`src/rtl/ternary_pkg.sv`:
```
// ternary_pkg: shared types and constants for the ternary matrix-vector engine.
//   state_t      - sequencer states (IDLE, CLEAR, MULT, DRAIN, OUT)
//   MaxInLen     - MAC rows, MaxOutLen - MAC columns, InW/OutW their index widths
//   IDLE_TO_LOAD - top-level FSM opcode
//   sat_inc      - 16-bit saturating increment
package ternary_pkg;
    localparam int MaxInLen = 16;
    localparam int MaxOutLen = 8;
    localparam int InW = $clog2(MaxInLen);
    localparam int OutW = $clog2(MaxOutLen);
    localparam logic [3:0] IDLE_TO_LOAD = 4'hA;

    typedef enum logic [2:0] {
        IDLE,
        CLEAR,
        MULT,
        DRAIN,
        OUT
    } state_t;

    function automatic logic [15:0] sat_inc(input logic [15:0] v);
        return (&v) ? v : v + 16'd1;
    endfunction
endpackage

```
`src/rtl/ternary_out_seq.sv`:
```
// ternary_out_seq: OUT-phase column counter with valid/ready presentation.
//   clk, rst  - clock, asynchronous active-high reset
//   start_i   - begin presenting from column 0
//   len_i     - number of columns minus 1
//   ready_i   - consumer accepts the current column
//   valid_o   - column sel_o is valid
//   sel_o     - column being presented
//   last_o    - the final column is accepted this cycle
module ternary_out_seq
    import ternary_pkg::*;
#(
    parameter int W = OutW
) (
    input  logic         clk,
    input  logic         rst,
    input  logic         start_i,
    input  logic [W-1:0] len_i,
    input  logic         ready_i,
    output logic         valid_o,
    output logic [W-1:0] sel_o,
    output logic         last_o
);
    logic         valid_q, valid_d;
    logic [W-1:0] sel_q, sel_d;

    always_comb begin
        last_o  = valid_q && ready_i && (sel_q == len_i);
        valid_d = start_i ? 1'b1 : last_o ? 1'b0 : valid_q;
        sel_d   = (start_i || last_o) ? '0 : (valid_q && ready_i) ? sel_q + 1'b1 : sel_q;
    end

    always_ff @(posedge clk or posedge rst) begin
        if (rst) begin
            valid_q <= 1'b0;
            sel_q   <= '0;
        end else begin
            valid_q <= valid_d;
            sel_q   <= sel_d;
        end
    end

    assign valid_o = valid_q;
    assign sel_o   = sel_q;
endmodule

```
`src/rtl/ternary_mult_ctrl.sv`:
```
// ternary_mult_ctrl: MULT/OUT phase sequencer for the ternary MAC array.
//   start/cfg_in_len/cfg_out_len/weights_ready - operation request and lengths (minus 1)
//   in_valid/in_data/in_ready                  - activation stream, two int8 rows per beat
//   mac_clr/mac_en/mac_row/mac_act/mac_pair    - MAC array control
//   out_sel/out_valid/out_ready                - accumulator column presentation
//   busy/done/err                              - status; perf_cycles - last operation length
// Build option: TERNARY_CTRL_PERF_EN enables the perf_cycles counter (tied to 0 otherwise).
module ternary_mult_ctrl #(
    parameter int MaxInLen = ternary_pkg::MaxInLen,
    parameter int MaxOutLen = ternary_pkg::MaxOutLen,
    parameter int MacLat = 2
) (
    input  logic                         clk,
    input  logic                         rst,
    input  logic                         start,
    input  logic [$clog2(MaxInLen)-1:0]  cfg_in_len,
    input  logic [$clog2(MaxOutLen)-1:0] cfg_out_len,
    input  logic                         weights_ready,
    input  logic                         in_valid,
    input  logic [15:0]                  in_data,
    output logic                         in_ready,
    output logic                         mac_clr,
    output logic                         mac_en,
    output logic [$clog2(MaxInLen)-1:0]  mac_row,
    output logic [15:0]                  mac_act,
    output logic                         mac_pair,
    output logic [$clog2(MaxOutLen)-1:0] out_sel,
    output logic                         out_valid,
    input  logic                         out_ready,
    output logic                         busy,
    output logic                         done,
    output logic                         err,
    output logic [15:0]                  perf_cycles
);
    import ternary_pkg::*;

    localparam int IW = $clog2(MaxInLen);
    localparam int OW = $clog2(MaxOutLen);
    localparam int DW = $clog2(MacLat + 1);

    state_t          state_q, state_d;
    logic [IW-1:0]   in_len_q;
    logic [OW-1:0]   out_len_q;
    logic [IW-2:0]   b_q, b_d;
    logic [DW-1:0]   d_q, d_d;
    logic [IW-1:0]   row;
    logic            accept, last_beat, drain_end, out_last, launch;
    logic            mac_en_q, mac_pair_q, done_q, err_q;
    logic [IW-1:0]   mac_row_q;
    logic [15:0]     mac_act_q;

    assign row       = {b_q, 1'b0};
    assign accept    = (state_q == MULT) && in_valid;
    // The beat holding row in_len (or in_len-1) is the last one.
    assign last_beat = (b_q == in_len_q[IW-1:1]);
    // One cycle for the final mac_en beat, then MacLat cycles for it to land.
    assign drain_end = (state_q == DRAIN) && (d_q == DW'(MacLat));
    assign launch    = (state_q == IDLE) && start && weights_ready;

    always_comb begin
        state_d = state_q;
        b_d     = b_q;
        d_d     = d_q;
        unique case (state_q)
            IDLE:  if (launch) state_d = CLEAR;
            CLEAR: begin
                state_d = MULT;
                b_d     = '0;
            end
            MULT: if (in_valid) begin
                b_d = b_q + 1'b1;
                if (last_beat) begin
                    state_d = DRAIN;
                    b_d     = '0;
                    d_d     = '0;
                end
            end
            DRAIN: begin
                d_d = d_q + 1'b1;
                if (drain_end) begin
                    state_d = OUT;
                    d_d     = '0;
                end
            end
            OUT:   if (out_last) state_d = IDLE;
            default: state_d = IDLE;
        endcase
    end

    always_ff @(posedge clk or posedge rst) begin
        if (rst) begin
            state_q    <= IDLE;
            in_len_q   <= '0;
            out_len_q  <= '0;
            b_q        <= '0;
            d_q        <= '0;
            mac_en_q   <= 1'b0;
            mac_row_q  <= '0;
            mac_act_q  <= '0;
            mac_pair_q <= 1'b0;
            done_q     <= 1'b0;
            err_q      <= 1'b0;
        end else begin
            state_q  <= state_d;
            b_q      <= b_d;
            d_q      <= d_d;
            mac_en_q <= accept;
            done_q   <= out_last;
            err_q    <= (state_q == IDLE) && start && !weights_ready;
            if (launch) begin
                in_len_q  <= cfg_in_len;
                out_len_q <= cfg_out_len;
            end
            if (accept) begin
                mac_row_q  <= row;
                mac_act_q  <= in_data;
                mac_pair_q <= (row != in_len_q);
            end
        end
    end

    ternary_out_seq #(.W(OW)) u_out (
        .clk     (clk),
        .rst     (rst),
        .start_i (drain_end),
        .len_i   (out_len_q),
        .ready_i (out_ready),
        .valid_o (out_valid),
        .sel_o   (out_sel),
        .last_o  (out_last)
    );

    assign in_ready = (state_q == MULT);
    assign mac_clr  = (state_q == CLEAR);
    assign busy     = (state_q != IDLE);
    assign mac_en   = mac_en_q;
    assign mac_row  = mac_row_q;
    assign mac_act  = mac_act_q;
    assign mac_pair = mac_pair_q;
    assign done     = done_q;
    assign err      = err_q;

`ifdef TERNARY_CTRL_PERF_EN
    logic [15:0] pc_q, perf_q;

    always_ff @(posedge clk or posedge rst) begin
        if (rst) begin
            pc_q   <= '0;
            perf_q <= '0;
        end else begin
            if (launch) pc_q <= '0;
            else if (busy) pc_q <= sat_inc(pc_q);
            // Include the final OUT cycle, which is still counting this edge.
            if (out_last) perf_q <= sat_inc(pc_q);
        end
    end

    assign perf_cycles = perf_q;
`else
    assign perf_cycles = '0;
`endif
endmodule

```
`config.mk`:
```
export PLATFORM = ihp-sg13g2
export DESIGN_NAME = ternary_mult_ctrl
export DESIGN_NICKNAME = d
export VERILOG_FILES = /design/src/rtl/ternary_pkg.sv /design/src/rtl/ternary_out_seq.sv /design/src/rtl/ternary_mult_ctrl.sv
export SDC_FILE = /design/constraint.sdc
export NUM_CORES = 1
export LEC_CHECK = 0
export ABC_AREA = 1
export BUFFER_PORTS_ARGS = -buffer_cell sg13g2_buf_2
export CAP_MARGIN = 20
export CORE_MARGIN = 22
export CORE_UTILIZATION = 50
export CTS_BUF_LIST = sg13g2_buf_16
export DETAILED_ROUTE_END_ITERATION = 10
export PLACE_DENSITY_LB_ADDON = 0.2
export SYNTH_ARGS = -nofsm -noshare
export SYNTH_HDL_FRONTEND = slang
export SYNTH_SLANG_ARGS = --single-unit
```
`constraint.sdc`:
```
create_clock -name clk -period 1.2 [get_ports clk]
set_input_delay 0.18 -clock clk [delete_from_list [all_inputs] [get_ports clk]]
set_output_delay 0.18 -clock clk [all_outputs]
set_load 0.01 [all_outputs]
```
`ihp-sg13g2_excerpts/config.mk`:
```
# Some lines of ihp-sg13g2/config.mk
# The design's config.mk overrides what is set with ?=.
export DONT_USE_CELLS += \
sg13g2_lgcp_1 \
sg13g2_sighold \
sg13g2_slgcp_1 \
sg13g2_dfrbp_2
export MIN_ROUTING_LAYER    ?= Metal2
export MAX_ROUTING_LAYER    ?= Metal5
```
`ihp-sg13g2_excerpts/tech.lef`:
```
# Some lines of ihp-sg13g2/lef/sg13g2_tech.lef
LAYER Metal2
  TYPE ROUTING ;
  DIRECTION VERTICAL ;
  PITCH 0.48 ;
  WIDTH 0.20 ;
END Metal2
LAYER Metal3
  TYPE ROUTING ;
  DIRECTION HORIZONTAL ;
  PITCH 0.42 ;
  WIDTH 0.20 ;
END Metal3
LAYER Metal4
  TYPE ROUTING ;
  DIRECTION VERTICAL ;
  PITCH 0.48 ;
  WIDTH 0.20 ;
END Metal4
LAYER Metal5
  TYPE ROUTING ;
  DIRECTION HORIZONTAL ;
  PITCH 0.42 ;
  WIDTH 0.20 ;
END Metal5
# Some lines of ihp-sg13g2/lef/sg13g2_stdcell.lef
SITE CoreSite
  CLASS CORE ;
  SIZE 0.48 BY 3.78 ;
END CoreSite
```
`ihp-sg13g2_excerpts/setRC.tcl`:
```
# Some lines of ihp-sg13g2/setRC.tcl
# kohm/um and pF/um, for estimates until the routed wires are extracted.
set_layer_rc -layer Metal2 -resistance 2.53519E-03 -capacitance 1.69121E-04
set_layer_rc -layer Metal3 -resistance 1.54329E-03 -capacitance 1.82832E-04
set_layer_rc -layer Metal4 -resistance 6.31424E-04 -capacitance 1.66454E-04
set_layer_rc -layer Metal5 -resistance 6.84051E-04 -capacitance 8.57431E-05
set_wire_rc -signal -resistance 2.07259E-03 -capacitance 1.73072E-04
set_wire_rc -clock -resistance 2.48603E-03 -capacitance 1.44812E-04
```
`ihp-sg13g2_excerpts/cells.lib`:
```
/* Parts of the Liberty data used for synthesis and timing (excerpt, values as in the source).
   Cells: for some kinds of gate, the type with the most total area after synthesis of run 1. It
   also covers part of the worst setup path after layout of run 1. Some of that path's arcs have
   their delay table, with only the index points near the path's slews and loads. Where several
   tables fit an arc's edges, the slowest sets its delay; tables that set no delay on this path are
   left out. Further tables are examples, with their first few index points only. Everything else is
   left out. */
/* ihp-sg13g2/lib/sg13g2_stdcell_typ_1p20V_25C.lib */
library (sg13g2_stdcell_typ_1p20V_25C) {
  delay_model : table_lookup;
  capacitive_load_unit (1,pf);
  leakage_power_unit : "1pW";
  time_unit : "1ns";
  voltage_unit : "1V";
  nom_temperature : 25;
  nom_voltage : 1.2;
  operating_conditions (sg13g2_stdcell_typ_1p20V_25C) {
    process : 1;
    temperature : 25;
    voltage : 1.2;
  }
  power_lut_template (POWER_7x7ds1) {
    variable_1 : input_transition_time;
    variable_2 : total_output_net_capacitance;
  }
  lu_table_template (TIMING_DELAY_7x7ds1) {
    variable_1 : input_net_transition;
    variable_2 : total_output_net_capacitance;
  }
  power_lut_template (passive_POWER_7x1ds1) {
    variable_1 : input_transition_time;
  }
  cell (sg13g2_buf_1) {
    area : 7.2576;
    cell_leakage_power : 110.317;
    pin (X) {
      direction : "output";
      function : "A";
      max_capacitance : 0.3;
    }
    pin (A) {
      direction : "input";
      capacitance : 0.00226339;
      rise_capacitance : 0.00229273;
      fall_capacitance : 0.00223405;
    }
  }
  cell (sg13g2_dfrbpq_1) {
    area : 48.9888;
    cell_leakage_power : 510.516;
    pin (Q) {
      direction : "output";
      function : "IQ";
      max_capacitance : 0.3;
      timing () {
        related_pin : "CLK";
        timing_sense : non_unate;
        timing_type : rising_edge;
        cell_fall (TIMING_DELAY_7x7ds1) {
          index_1 ("0.0186, 0.0966");
          index_2 ("0.001, 0.0234, 0.039");
          values ( \
            "0.154285, 0.209118, 0.243731", \
            "0.191894, 0.246853, 0.281603" \
          );
        }
      }
    }
    pin (CLK) {
      direction : "input";
      capacitance : 0.00276968;
      rise_capacitance : 0.00296935;
      fall_capacitance : 0.00253673;
      internal_power () {
        rise_power (passive_POWER_7x1ds1) {
          index_1 ("0.0186, 0.0966, 0.174");
          values ( \
            "0.0110468, 0.0106605, 0.0106869" \
          );
        }
      }
    }
    pin (D) {
      direction : "input";
      capacitance : 0.00141962;
      rise_capacitance : 0.00140953;
      fall_capacitance : 0.00142972;
    }
    pin (RESET_B) {
      direction : "input";
      capacitance : 0.00508666;
      rise_capacitance : 0.00509659;
      fall_capacitance : 0.00507838;
    }
    ff (IQ,IQN) {
      clear : "RESET_B'";
      clocked_on : "CLK";
      next_state : "D";
    }
  }
  cell (sg13g2_inv_2) {
    area : 7.2576;
    pin (Y) {
      direction : "output";
      function : "!(A)";
      max_capacitance : 0.6;
      timing () {
        related_pin : "A";
        timing_sense : negative_unate;
        timing_type : combinational;
        cell_fall (TIMING_DELAY_7x7ds1) {
          index_1 ("0.0186, 0.0966");
          index_2 ("0.001, 0.0468");
          values ( \
            "0.0173028, 0.0716669", \
            "0.0342181, 0.117249" \
          );
        }
      }
    }
    pin (A) {
      direction : "input";
      capacitance : 0.00567488;
      rise_capacitance : 0.0057764;
      fall_capacitance : 0.00557335;
    }
  }
  cell (sg13g2_mux2_1) {
    area : 18.144;
    cell_leakage_power : 246.339;
    pin (X) {
      direction : "output";
      function : "(!S*A0)+(S*A1)";
      max_capacitance : 0.3;
      internal_power () {
        related_pin : "S";
        rise_power (POWER_7x7ds1) {
          index_1 ("0.0186, 0.0966, 0.174");
          index_2 ("0.001, 0.0234, 0.039");
          values ( \
            "0.00907677, 0.00945737, 0.00948487", \
            "0.00898543, 0.00934673, 0.00940513", \
            "0.00895423, 0.00924473, 0.00930633" \
          );
        }
      }
    }
    pin (A0) {
      direction : "input";
      capacitance : 0.00278055;
      rise_capacitance : 0.00282301;
      fall_capacitance : 0.00273808;
    }
    pin (A1) {
      direction : "input";
      capacitance : 0.00288461;
      rise_capacitance : 0.0029269;
      fall_capacitance : 0.00284232;
    }
    pin (S) {
      direction : "input";
      capacitance : 0.00505031;
      rise_capacitance : 0.00509659;
      fall_capacitance : 0.00500403;
    }
  }
  cell (sg13g2_mux2_2) {
    area : 19.9584;
    pin (X) {
      direction : "output";
      function : "(!S*A0)+(S*A1)";
      max_capacitance : 0.6;
      timing () {
        related_pin : "S";
        timing_sense : positive_unate;
        timing_type : combinational;
        when : "(!A0 * A1)";
        cell_fall (TIMING_DELAY_7x7ds1) {
          index_1 ("0.0966, 0.174");
          index_2 ("0.001, 0.0468, 0.078");
          values ( \
            "0.16078, 0.239513, 0.277549", \
            "0.184982, 0.264767, 0.302877" \
          );
        }
      }
    }
    pin (A0) {
      direction : "input";
      capacitance : 0.00277208;
      rise_capacitance : 0.00281155;
      fall_capacitance : 0.0027326;
    }
    pin (A1) {
      direction : "input";
      capacitance : 0.00287527;
      rise_capacitance : 0.00291488;
      fall_capacitance : 0.00283566;
    }
    pin (S) {
      direction : "input";
      capacitance : 0.00504218;
      rise_capacitance : 0.0050886;
      fall_capacitance : 0.00499575;
    }
  }
  cell (sg13g2_nand2_1) {
    area : 7.2576;
    cell_leakage_power : 81.2456;
    pin (Y) {
      direction : "output";
      function : "!(A*B)";
      max_capacitance : 0.3;
    }
    pin (A) {
      direction : "input";
      capacitance : 0.00288593;
      rise_capacitance : 0.00292764;
      fall_capacitance : 0.00284422;
    }
    pin (B) {
      direction : "input";
      capacitance : 0.00297812;
      rise_capacitance : 0.00309603;
      fall_capacitance : 0.0028602;
    }
  }
  cell (sg13g2_nand2_2) {
    area : 10.8864;
    pin (Y) {
      direction : "output";
      function : "!(A*B)";
      max_capacitance : 0.6;
      timing () {
        related_pin : "A";
        timing_sense : negative_unate;
        timing_type : combinational;
        cell_fall (TIMING_DELAY_7x7ds1) {
          index_1 ("0.0966, 0.174");
          index_2 ("0.001, 0.0468");
          values ( \
            "0.0486642, 0.169885", \
            "0.0604594, 0.205843" \
          );
        }
      }
    }
    pin (A) {
      direction : "input";
      capacitance : 0.00559162;
      rise_capacitance : 0.00568422;
      fall_capacitance : 0.00549903;
    }
    pin (B) {
      direction : "input";
      capacitance : 0.00571313;
      rise_capacitance : 0.00595231;
      fall_capacitance : 0.00547395;
    }
  }
  cell (sg13g2_nor2_2) {
    area : 10.8864;
    pin (Y) {
      direction : "output";
      function : "!(A+B)";
      max_capacitance : 0.3;
      timing () {
        related_pin : "B";
        timing_sense : negative_unate;
        timing_type : combinational;
        cell_rise (TIMING_DELAY_7x7ds1) {
          index_1 ("0.0186, 0.0966");
          index_2 ("0.001, 0.0234");
          values ( \
            "0.0310609, 0.0993172", \
            "0.0515849, 0.133242" \
          );
        }
      }
    }
    pin (A) {
      direction : "input";
      capacitance : 0.00580332;
      rise_capacitance : 0.0057576;
      fall_capacitance : 0.00584904;
    }
    pin (B) {
      direction : "input";
      capacitance : 0.00560432;
      rise_capacitance : 0.00575112;
      fall_capacitance : 0.00545751;
    }
  }
}
```
* Yosys cells after proc, flatten, opt, wreduce, memory -nomap -nowiden *
Index checks and enable logic that the tools add are counted.

cells by class
  add/subtract/negate cells = 3
  eq/ne operators = 13
  mux-type cells = 17
  reduce and logical (&&, ||, !) cells = 18

operator list
  cell                                                                   number
  3-bit two-way mux                                                      9
  3-bit one-hot mux with 5 select lines                                  1
  2-bit nonzero test                                                     4
  1-bit logical AND                                                      7
  3-bit by 1-bit adder with 3-bit output, second input constant          2
  3-bit by 2-bit equality test with 1-bit output, second input constant  2
  3-bit equality test                                                    2
  2-bit two-way mux                                                      3
  2-bit != test, second input constant                                   3
  3-bit one-hot mux with 2 select lines                                  1
  5-bit AND reduction                                                    1
  2-bit by 1-bit != test with 1-bit output, second input constant        2
  4-bit != test                                                          1
  2-bit one-hot mux with 2 select lines                                  1
  3-bit by 1-bit equality test with 1-bit output, second input constant  1
  3-bit equality test, second input constant                             1
  3-bit logical NOT                                                      1
  3-bit AND reduction                                                    1
  3-bit nonzero test                                                     1
  2-bit by 1-bit adder with 2-bit output, second input constant          1
  2-bit equality test, second input constant                             1
  1-bit two-way mux                                                      2
  2-bit AND reduction                                                    1
  1-bit logical NOT                                                      1
  1-bit logical OR                                                       1

word-level totals
  bits in registers = 42
  input port bits = 29

* Depth between registers and ports, before layout *
Gate-level depths: netlist of run 1.

  depth in word-level cells = 5
  gate-level depth with buffers = 9
  depth with buffers taken out = 9

* Modules after synthesis *
Synthesis of run 1 repeated with hierarchy kept, for this count alone.

second synthesis, totals
  cells, all modules = 187
  area total of the unflattened synthesis = 3538.1 um2

modules (own cells, without submodules)
  module             instances  cells an instance  area an instance (um2)  seq. area each (um2)
  ternary_mult_ctrl  1          153                3077.2                  1861.6
  ternary_out_seq    1          34                 460.9                   196.0

* Worst setup path after synthesis of run 1 *
No wires, ideal clock.

  path type = register to register
  from = register state_q[2]
  to = register mac_act_q[10], in the netlist mac_act[10]
  library setup time = 0.118 ns
  arrival time = 0.845 ns
  data required time = 1.082 ns
  path slack = 0.237 ns
  stages on the path, launching flop included = 7
  buffers on the path = 1
  period minus slack after synthesis = 0.963 ns
  cells stage by stage = dfrbpq_1 -> nor2_2 -> inv_2 -> nor2_2 -> nand2_2 -> buf_8 -> mux2_1

between the ends
  longest elaborated chain between the ends = 2

RTL lines
  item                                            RTL line                  text
  start, declared                                 ternary_mult_ctrl.sv:41   state_t state_q, state_d;
  start signal, assigned                          ternary_mult_ctrl.sv:104  state_q <= state_d;
  3-bit by 2-bit equality test with 1-bit output  n/a
  net in_ready                                    ternary_mult_ctrl.sv:21   output logic in_ready,
  1-bit logical AND                               ternary_mult_ctrl.sv:53   assign accept = (state_q == MULT) && in_valid;
  end signal, assigned                            ternary_mult_ctrl.sv:116  mac_act_q <= in_data;
  end, declared                                   ternary_mult_ctrl.sv:50   logic [15:0] mac_act_q;

The timed path passes the listed nets, and every way through them passes these cells.
A chain may end at the register's enable or synchronous reset.

* Worst setup path in the final report of run 1 *
  from = register state_q[2]
  to = register mac_act_q[12], in the netlist mac_act[12]

between the ends
  longest elaborated chain between the ends = 2

RTL lines
  item                                            RTL line
  3-bit by 2-bit equality test with 1-bit output  ternary_mult_ctrl.sv:53
  1-bit logical AND                               ternary_mult_ctrl.sv:53

No other way between the ends.

* Cells and area after synthesis of run 1, for the excerpt's cell types *
instances and area
  cell              number  area of all instances (um2)
  dfrbpq_1          42      2057.5
  mux2_1            20      362.9
  nand2_1           19      137.9
  buf_1             17      123.4
  mux2_2            3       59.9
  nor2_2            4       43.5
  inv_2             2       14.5
  nand2_2           1       10.9
  other types (18)  69      638.6
  all cells         177     3449.1

* Slew, load and delay along the final worst setup path of run 1 *
Loads are pin plus wire capacitance. Wire resistance can move a delay away from a plain table lookup.

launch
  path type = register to register
  clock arrival at the launching flip-flop = 0.1590 ns

arcs
  cell      pins      edges         wire delay to the input (ns)  input transition (ns)  fanout  load (pF)  cell delay (ns)
  dfrbpq_1  CLK -> Q  rise -> fall  0.0000                        0.0218                 6       0.0251     0.2142
  nor2_2    B -> Y    fall -> rise  0.0003                        0.0827                 3       0.0153     0.0986
  inv_2     A -> Y    rise -> fall  0.0001                        0.0867                 2       0.0097     0.0471
  nor2_2    B -> Y    fall -> rise  0.0000                        0.0314                 4       0.0196     0.0929
  nand2_2   A -> Y    rise -> fall  0.0002                        0.0968                 5       0.0286     0.1217
  buf_1     A -> X    fall -> fall  0.0003                        0.1049                 8       0.0544     0.2129
  mux2_2    S -> X    fall -> fall  0.0003                        0.1729                 1       0.0026     0.1873

at the end point
  arrival time = 1.1350 ns
  data required time = 1.2422 ns
  path slack = 0.1071 ns

==> impl_metrics.py, run 1 <==
metrics = {
    "synth": {
        "post_synth_num_cell_types": 26,
        "main_combinational_cell_family_by_area_after_synthesis": "simple AND/OR/NAND/NOR gates",
        "ys_ff_latch": 42,
        "syn_area_per_cell_um2": 19.5,
        "synth_xor_area_share_pct": 3.37,
        "synth.cell_area_mm2": 0.00345,
        "ys_seq_area_share_pct": 59.7,
        "synth-simple-area-share_pct": 12.8,
        "post_synth_mux_area_share_pct": 12.3,
        "synth-warning-count": 1,
        "post_synth_inst_count": 177,
        "synth_compound_gate_area_share_pct": 3.10,
    },
    "worst_setup_path": {
        "timing.critical_path.cells": "nor2_2 > inv_2 > nor2_2 > nand2_2 > buf_1 > mux2_2",
        "critical_path_class": "reg2reg",
        "required_ps": 1240,
        "path_max_fanout": 8,
        "slowest_stage": "sg13g2_dfrbpq_1",
        "slowest_delay_ps": 210,
        "worst_ep_arrival_time_ps": 1140,
        "regToRegSetupSlack_ps": 110,
        "cp-end-kind": "register",
        "critical_path.startpoint_type": "register",
        "critPathMostFrequentCell": "sg13g2_nor2_2",
    },
    "sta": {
        "final_hold_viol_count": 0,
        "number_of_max_fanout_violations_in_the_final_report": 0,
        "finalSetupViolations": 0,
        "setup_tns_after_final_layout_ps": 0,
        "fin_worst_skew_ps": 2.03,
        "maxSlewViolCount": 0,
        "layout_min_cycle_time_ps": 1090,
        "achievable-frequency_mhz": 915,
        "max_slew.worst_pin.slew_ps": 246,
        "max_slew_margin_pct": 90.2,
        "final_worst_path_cycle_share_pct": 91.1,
        "grt_setup_unrepaired": "no",
    },
    "placement": {
        "gpl.final_weighted_congestion": 0.581,
        "dpl_cell_area_mm2": 0.00404,
        "buffers_on_ports": 58,
        "dp_hpwl_um": 5310,
        "dp.cells": 243,
    },
    "grt": {
        "groute.usage.overall_pct": 5.81,
        "grt_pass1_vias": 1425,
        "grt_pass1_wl_um": 9760,
        "gr-total-overflow": 0,
        "grt_antenna_before_repair": 0,
        "grt_max_degree": 9,
    },
    "cts": {
        "ctsHoldBuffers": 0,
        "cts_setup_buffers": 0,
        "postCtsResizedCells": 0,
        "cts_tree": "done",
        "clk_root_buffer_cell": "sg13g2_buf_16",
        "cts_inserted_buffers": 9,
        "clock_latency_ps": 160,
        "cts_htree_levels": 3,
        "clkSinkCount": 42,
        "clock_path_buffers": 2,
        "cts.clk_slew.worst_paths_ps": 20,
    },
    "finish": {
        "most_frequent_cells_in_the_layout": "sg13g2_buf_2 (60), sg13g2_dfrbpq_1 (42), sg13g2_inv_1 (21), sg13g2_mux2_1 (20), sg13g2_nand2_1 (19)",
        "layout_commonest_cell": "sg13g2_buf_2",
        "syn_to_final_growth_pct": 29.8,
        "final_core_util_pct": 68.3,
        "antenna_diode_count": 0,
        "n_fill_cell": 315,
        "regArea_mm2": 0.00206,
        "drive_gt1_share_pct": 32.2,
        "final_design_area_no_fill_mm2": 0.00448,
        "multiInputGateArea_mm2": 0.00109,
        "nets": 283,
        "layoutNonFillerInstCount": 258,
    },
    "detailed_routing": {
        "drt-wirelength-per-cell_um": 25.2,
        "wirelength_um": 6510,
        "highest-signal-layer": "Metal4",
        "route.layer.metal2.wl_um": 3330,
        "drc": 0,
        "drt-pass1-iter-count": 4,
        "detailroute.wirelength.metal4_um": 31,
        "ant_nets": 0,
        "routed_via_density": 5.10,
        "vias": 1317,
        "first_iter_violations": 24,
        "wl_metal3_um": 3150,
    },
    "power_and_ir_drop": {
        "power_density_mw_per_mm2": 1400,
        "power.total_w": 0.00625,
        "vdd.ir_drop.worst_mv": 11.9,
        "leakage_nw": 164,
    },
    "die": {
        "die_height_um": 127,
        "tap_cells": 0,
        "start_util_pct": 52.6,
        "ios": 76,
        "die_area_mm2": 0.0161,
        "die_x_um": 127,
        "core_region_area_mm2": 0.00655,
        "num_rows": 21,
    },
    "status": {
        "status": "finished clean",
    },
    "run": {
        "max_cap_viol_count": 0,
    },
    "worst_hold_path": {
        "min-delay-path-class": "in2reg",
    },
}
-- per-stage QoR --
stage | worst slack, ps | hold WS [ps]
6_report | 107 | 162
5_1_grt | 43.9 | 152
4_1_cts | 104 | 154
3_3_place_gp | 158 | 278
3_5_place_dp | 111 | 282
2_1_floorplan | 80.0 | 238
-- synthesized netlist by cell type (all sizes together) --
cell type,instances,share of area (%)
nor2,13,3.2
xnor2,3,1.3
nand2b,3,0.79
nor3,5,1.3
a21oi,2,0.53
o21ai,6,1.6
a21o,1,0.37
mux2,23,12
buf,20,5.2
xor2,5,2.1
nand2,20,4.3
tielo,1,0.21
dfrbpq,42,60
and2,2,0.53
nor2b,1,0.26
nand3,8,2.1
inv,19,3.4
a22oi,2,0.63
nand4,1,0.32
-- cell families (layout without fill, tap and decap cells) --
family | Yosys count | after routing
AOI/OAI and AO/OA | 11 | 11
xor gates and xnor gates | 8 | 8
buffers and inverters | 39 | 104
DFF | 42 | 42
muxes | 23 | 23
other | 1 | 17
and+or+nand+nor | 53 | 53
-- sequential cells by signal, indices dropped and copies added (netlist names) --
name	count
mac_act	16
in_len_q	4
b_q	3
mac_row	3
out_len_q	3
state_q	3
u_out.sel_o	3
d_q	2
done	1
err	1
mac_en	1
mac_pair	1
u_out.valid_o	1
-- worst max-delay path: cells and delay by family (launching register included) --
| kind | cells | cell delay (ps) |
|---|---|---|
| flops | 1 | 210 |
| mux | 1 | 190 |
| buf+inv | 2 | 260 |
| simple gates | 3 | 310 |
-- area by class of cell --
| cell class | instances | area share (%) |
|---|---|---|
| Sequential cell | 42 | 46.0 |
| Multi-Input combinational cell | 95 | 24.3 |
| Timing Repair Buffer | 70 | 14.5 |
| Clock buffer | 9 | 9.12 |
| Tie cell | 17 | 2.76 |
| Inverter | 19 | 2.63 |
| Clock inverter | 6 | 0.730 |
-- power by group --
part,internal (W),switching (W)
sequential,0.00279,0.000254
clock,0.00110,0.000448
combinational,0.000845,0.000803
total,0.00474,0.00150
-- worst paths after layout --
check	from	to	cells past startpoint
max	state_q[2]	mac_act[12]	6
min in group asynchronous	rst	mac_act[10]	2
min	weights_ready	err	2
max reg2reg	state_q[2]	mac_act[12]	6
min reg2reg	mac_row[2]	mac_row[2]	2
max in group asynchronous	rst	mac_act[0]	3
-- metal layers --
metal   GRT usage [%]  up-vias
Metal3           9.53        8
Metal2           14.3      577
Metal4              0        0
Metal1              -      732
Metal5              0        -
Power figures use the tool's default switching activity.
==> run 2: changes to the inputs <==
--- a/config.mk
+++ b/config.mk
@@ -8,11 +8,12 @@
 export ABC_AREA = 1
 export BUFFER_PORTS_ARGS = -buffer_cell sg13g2_buf_2
 export CAP_MARGIN = 20
+export CORE_ASPECT_RATIO = 0.75
 export CORE_MARGIN = 22
 export CORE_UTILIZATION = 50
 export CTS_BUF_LIST = sg13g2_buf_16
 export DETAILED_ROUTE_END_ITERATION = 10
-export PLACE_DENSITY_LB_ADDON = 0.2
+export PLACE_DENSITY = 0.81
 export SYNTH_ARGS = -nofsm -noshare
 export SYNTH_HDL_FRONTEND = slang
 export SYNTH_SLANG_ARGS = --single-unit
==> run 2 against run 1 <==
  * Clock power barely moved
  * Sequential cell count did not move
  * Sequential power barely moved
  * Routed wire length rose by 6.9%
  * Count of clock-buffer cells in the layout did not move
  * Cell area rose by 0.20%
  * Core utilization rose by 0.71 points
==> impl_metrics.py, run 2 (synthesis gave the netlist of run 1 again) <==
metrics = {
    "grt": {
        "grt_antenna_before_repair": 0,
        "grt_pass1_wl_um": 10400,
        "grt_max_degree": 9,
        "groute.usage.overall_pct": 6.11,
        "grt_pass1_vias": 1456,
        "gr-total-overflow": 0,
    },
    "run": {
        "max_cap_viol_count": 0,
    },
    "finish": {
        "most_frequent_cells_in_the_layout": "sg13g2_buf_2 (58), sg13g2_dfrbpq_1 (42), sg13g2_inv_1 (21), sg13g2_mux2_1 (20), sg13g2_nand2_1 (19)",
        "antenna_diode_count": 0,
        "syn_to_final_growth_pct": 30.0,
        "flip_flop_count_of_the_largest_register_all_copies_and_words_added": 16,
        "layoutNonFillerInstCount": 260,
        "nets": 285,
        "layout_commonest_cell": "sg13g2_buf_2",
        "drive_gt1_share_pct": 31.5,
    },
    "detailed_routing": {
        "first_iter_violations": 47,
        "drt-wirelength-per-cell_um": 26.8,
        "ant_nets": 0,
        "wirelength_um": 6970,
        "vias": 1378,
        "routed_via_density": 5.30,
        "drc": 0,
        "drt-pass1-iter-count": 4,
    },
    "sta": {
        "grt_setup_unrepaired": "no",
        "hold_slack_ps": 153,
        "maxSlewViolCount": 0,
        "number_of_max_fanout_violations_in_the_final_report": 0,
        "setup_tns_after_final_layout_ps": 0,
        "achievable-frequency_mhz": 924,
        "finalSetupViolations": 0,
        "final_worst_path_cycle_share_pct": 90.2,
        "layout_min_cycle_time_ps": 1080,
        "max_slew_margin_pct": 90.2,
        "final_hold_viol_count": 0,
        "max_slew.worst_pin.slew_ps": 246,
        "fin_worst_skew_ps": 2.49,
    },
    "worst_setup_path": {
        "cp-end-kind": "register",
        "crit_start": "state_q[2]",
        "critical_path_class": "reg2reg",
        "worst_ep_arrival_time_ps": 1120,
        "worstReg2RegEnd": "mac_act[9]",
        "setup.worst_path.end": "mac_act[9]",
        "required_ps": 1240,
        "count_of_cells_along_the_worst_register_to_register_path": 6,
        "regToRegSetupSlack_ps": 120,
        "critical_path.startpoint_type": "register",
        "path_max_fanout": 8,
        "crit-reg2reg-launch": "state_q[2]",
    },
    "power_and_ir_drop": {
        "leakage_nw": 164,
        "vdd.ir_drop.worst_mv": 6.45,
        "power_density_mw_per_mm2": 1410,
    },
    "die": {
        "tap_cells": 0,
        "num_rows": 18,
        "start_util_pct": 53.1,
        "core_region_area_mm2": 0.00650,
        "die_height_um": 116,
        "die_area_mm2": 0.0162,
        "die_x_um": 140,
        "ios": 76,
    },
    "cts": {
        "ctsHoldBuffers": 0,
        "clock_latency_ps": 160,
        "cts_htree_levels": 3,
        "postCtsResizedCells": 0,
        "clkSinkCount": 42,
        "clock_path_buffers": 2,
        "cts_setup_buffers": 0,
        "cts_tree": "done",
        "clk_root_buffer_cell": "sg13g2_buf_16",
        "cts.clk_slew.worst_paths_ps": 20,
        "cts_inserted_buffers": 9,
    },
    "placement": {
        "dp_hpwl_um": 5540,
        "dp.cells": 245,
        "buffers_on_ports": 58,
        "gpl.final_weighted_congestion": 0.580,
    },
    "worst_hold_path": {
        "min-delay-path-class": "in2reg",
    },
    "status": {
        "status": "finished clean",
    },
}
==> run 2: worst min-delay path by stage <==
stage	cells past startpoint	startpoint	to
finish	2	weights_ready	err
floorplan	1	weights_ready	err
CTS	2	weights_ready	err
global route	2	weights_ready	err
detailed placement	2	mac_row[3]	mac_row[3]
global placement	2	mac_row[1]	mac_row[1]
==> run 2: area by class of cell <==
type | instances | area, um2
multi-input cells | 95 | 1090
repair buffers | 72 | 659
fillers | 293 | 2010
clock inverters | 6 | 32.7
inverters | 19 | 118
clock buffers | 9 | 408
tie cells | 17 | 123
flip-flops and latches | 42 | 2060
==> run 2: report_power, final <==
group	internal (W)	switching, W
clock	0.00110	0.000444
sequential	0.00279	0.000259
combinational	0.000845	0.000857
==> run 2: per-stage QoR <==
| stage | util, % | worst slack (ps) | total power, W | instance area, um2 |
|---|---|---|---|---|
| 2_1_floorplan | - | 80.0 | 0.00415 | 3570 |
| 3_3_place_gp | 62.2 | 208 | 0.00468 | 4040 |
| 3_5_place_dp | 62.2 | 135 | 0.00474 | 4040 |
| 4_1_cts | 69.0 | 129 | 0.00633 | 4490 |
| 5_1_grt | 69.0 | 45.0 | 0.00659 | 4490 |
| 6_report | 69.0 | 118 | 0.00630 | 4490 |
==> run 2: critical path, cell delays in order (launching register included) <==
cell and delay [ps]:
sg13g2_dfrbpq_1 220, sg13g2_nor2_2 100, sg13g2_inv_2 50, sg13g2_nor2_2 90, sg13g2_nand2_2 110, sg13g2_buf_1 210, sg13g2_mux2_1 180
==> run 2: routing by layer <==
| layer | wire length, um | global-route usage [%] | vias to the layer above |
|---|---|---|---|
| Metal3 | 3280 | 10.0 | 16 |
| Metal5 | 2 | 0 | - |
| Metal1 | - | - | 729 |
| Metal4 | 75 | 0 | 2 |
| Metal2 | 3610 | 15.0 | 631 |
==> run 3: changes to the inputs <==
--- a/config.mk
+++ b/config.mk
@@ -13,7 +13,7 @@
 export CORE_UTILIZATION = 50
 export CTS_BUF_LIST = sg13g2_buf_16
 export DETAILED_ROUTE_END_ITERATION = 10
-export PLACE_DENSITY = 0.81
+export PLACE_DENSITY = 0.86
 export SYNTH_ARGS = -nofsm -noshare
 export SYNTH_HDL_FRONTEND = slang
 export SYNTH_SLANG_ARGS = --single-unit
==> run 3 against run 2 <==
  * Sequential share of layout area grew 0.28 points
  * Register-to-register slack lost 20 ps
  * Combinational power shrank 4%
  * Global-route usage shrank 0.46 points
  * Clock power is essentially flat
  * Critical path type unchanged
==> impl_metrics.py, run 3 (synthesis gave the netlist of run 1 again) <==
metrics = {
    "status": {
        "status": "finished clean",
    },
    "cts": {
        "clock_latency_ps": 160,
        "clk_root_buffer_cell": "sg13g2_buf_16",
        "clkSinkCount": 42,
        "cts_htree_levels": 3,
        "postCtsResizedCells": 0,
        "cts_setup_buffers": 0,
        "cts.clk_slew.worst_paths_ps": 20,
        "cts_tree": "done",
        "clock_path_buffers": 2,
        "ctsHoldBuffers": 0,
        "cts_inserted_buffers": 9,
    },
    "die": {
        "num_rows": 18,
        "core_region_area_mm2": 0.00650,
        "die_x_um": 140,
        "ios": 76,
        "start_util_pct": 53.1,
        "die_height_um": 116,
        "tap_cells": 0,
        "die_area_mm2": 0.0162,
    },
    "finish": {
        "drive_gt1_share_pct": 31.7,
        "final_design_area_no_fill_mm2": 0.00446,
        "syn_to_final_growth_pct": 29.2,
        "n_fill_cell": 303,
        "most_frequent_cells_in_the_layout": "sg13g2_buf_2 (60), sg13g2_dfrbpq_1 (42), sg13g2_inv_1 (21), sg13g2_mux2_1 (20), sg13g2_nand2_1 (19)",
        "flip_flop_count_of_the_largest_register_all_copies_and_words_added": 16,
        "multiInputGateArea_mm2": 0.00109,
        "regArea_mm2": 0.00206,
        "layout_commonest_cell": "sg13g2_buf_2",
        "antenna_diode_count": 0,
        "nets": 284,
    },
    "grt": {
        "grt_antenna_before_repair": 0,
        "groute.usage.overall_pct": 5.65,
        "grt_max_degree": 9,
        "grt_pass1_vias": 1388,
        "grt_pass1_wl_um": 9610,
        "gr-total-overflow": 0,
    },
    "power_and_ir_drop": {
        "seqPwrFrac_pct": 48.9,
        "intPower_w": 0.00474,
        "power.share.combinational_pct": 26.3,
        "switching_power_w": 0.00150,
        "vdd.ir_drop.worst_mv": 9.09,
        "share_of_power_burned_in_the_clock_network_pct": 24.8,
        "leakage_nw": 163,
        "power_density_mw_per_mm2": 1400,
        "power.switching_fraction_pct": 24.1,
        "power.total_w": 0.00624,
    },
    "sta": {
        "achievable-frequency_mhz": 908,
        "finalSetupViolations": 0,
        "max_slew.worst_pin.slew_ps": 256,
        "layout_min_cycle_time_ps": 1100,
        "fin_worst_skew_ps": 1.71,
        "maxSlewViolCount": 0,
        "final_worst_path_cycle_share_pct": 91.8,
        "hold_slack_ps": 154,
        "fin_ws_ps": 98.9,
        "max_slew_margin_pct": 89.8,
        "final_hold_viol_count": 0,
        "setup_tns_after_final_layout_ps": 0,
        "grt_setup_unrepaired": "no",
        "number_of_max_fanout_violations_in_the_final_report": 0,
    },
    "detailed_routing": {
        "drt-wirelength-per-cell_um": 25.1,
        "ant_nets": 0,
        "first_iter_violations": 78,
        "vias": 1290,
        "routed_via_density": 4.98,
        "wirelength_um": 6490,
        "drc": 0,
        "drt-pass1-iter-count": 4,
    },
    "worst_hold_path": {
        "min-delay-path-class": "in2reg",
    },
    "placement": {
        "gpl.final_weighted_congestion": 0.585,
        "dpl_cell_area_mm2": 0.00402,
        "pre_cts_ws_ps": 110,
        "dp_hpwl_um": 5370,
        "buffers_on_ports": 58,
    },
    "worst_setup_path": {
        "critical_path.startpoint_type": "register",
        "worst_ep_arrival_time_ps": 1140,
        "path_max_fanout": 8,
        "cp-end-kind": "register",
        "critical_path_class": "reg2reg",
        "required_ps": 1240,
    },
    "run": {
        "max_cap_viol_count": 0,
    },
}
==> run 3: per-stage QoR <==
stage | utilization [%] | instances
3_3_place_gp | 61.8 | 244
4_1_cts | 68.6 | 259
3_5_place_dp | 61.8 | 244
6_report | 68.6 | 259
2_1_floorplan | - | 193
5_1_grt | 68.6 | 259
==> run 3: final timing paths <==
check | cells after the start | endpoint | startpoint | slack, ps
worst min-delay path | 2 | err | weights_ready | 150
worst max-delay path | 6 | mac_act[7] | state_q[2] | 100
min in group asynchronous | 2 | u_out.valid_o | rst | 320
worst max register to register | 6 | mac_act[7] | state_q[2] | 100
worst min register to register | 2 | mac_row[3] | mac_row[3] | 290
max in group asynchronous | 4 | mac_act[1] | rst | 560
==> run 3: power groups by stage <==
stage,combinational [W],clock [W],sequential [W]
floorplan,0.00105,0,0.00310
global placement,0.00161,0,0.00306
detailed placement,0.00165,0,0.00307
CTS,0.00166,0.00157,0.00306
global route,0.00180,0.00162,0.00311
finish,0.00164,0.00155,0.00305
==> run 3: final cells by class <==
class	instances	area share (%)
multi-input combinational	95	24.4
clock buffer	9	9.16
tie	17	2.77
clock inverter	6	0.733
sequential	42	46.2
inverter	19	2.65
timing repair buffer	71	14.2
==> run 3: metal layers <==
layer / wire length [um] / GRT usage (%)
Metal5: 0 / 0
Metal4: 36 / 0
Metal3: 3270 / 9.75
Metal2: 3190 / 13.2
==> run 3: worst max-delay path: stages, from the launching register on <==
cell and delay (ps):
sg13g2_dfrbpq_1 220, sg13g2_nor2_2 90, sg13g2_inv_2 50, sg13g2_nor2_2 90, sg13g2_nand2_2 140, sg13g2_buf_1 210
sg13g2_mux2_1 180
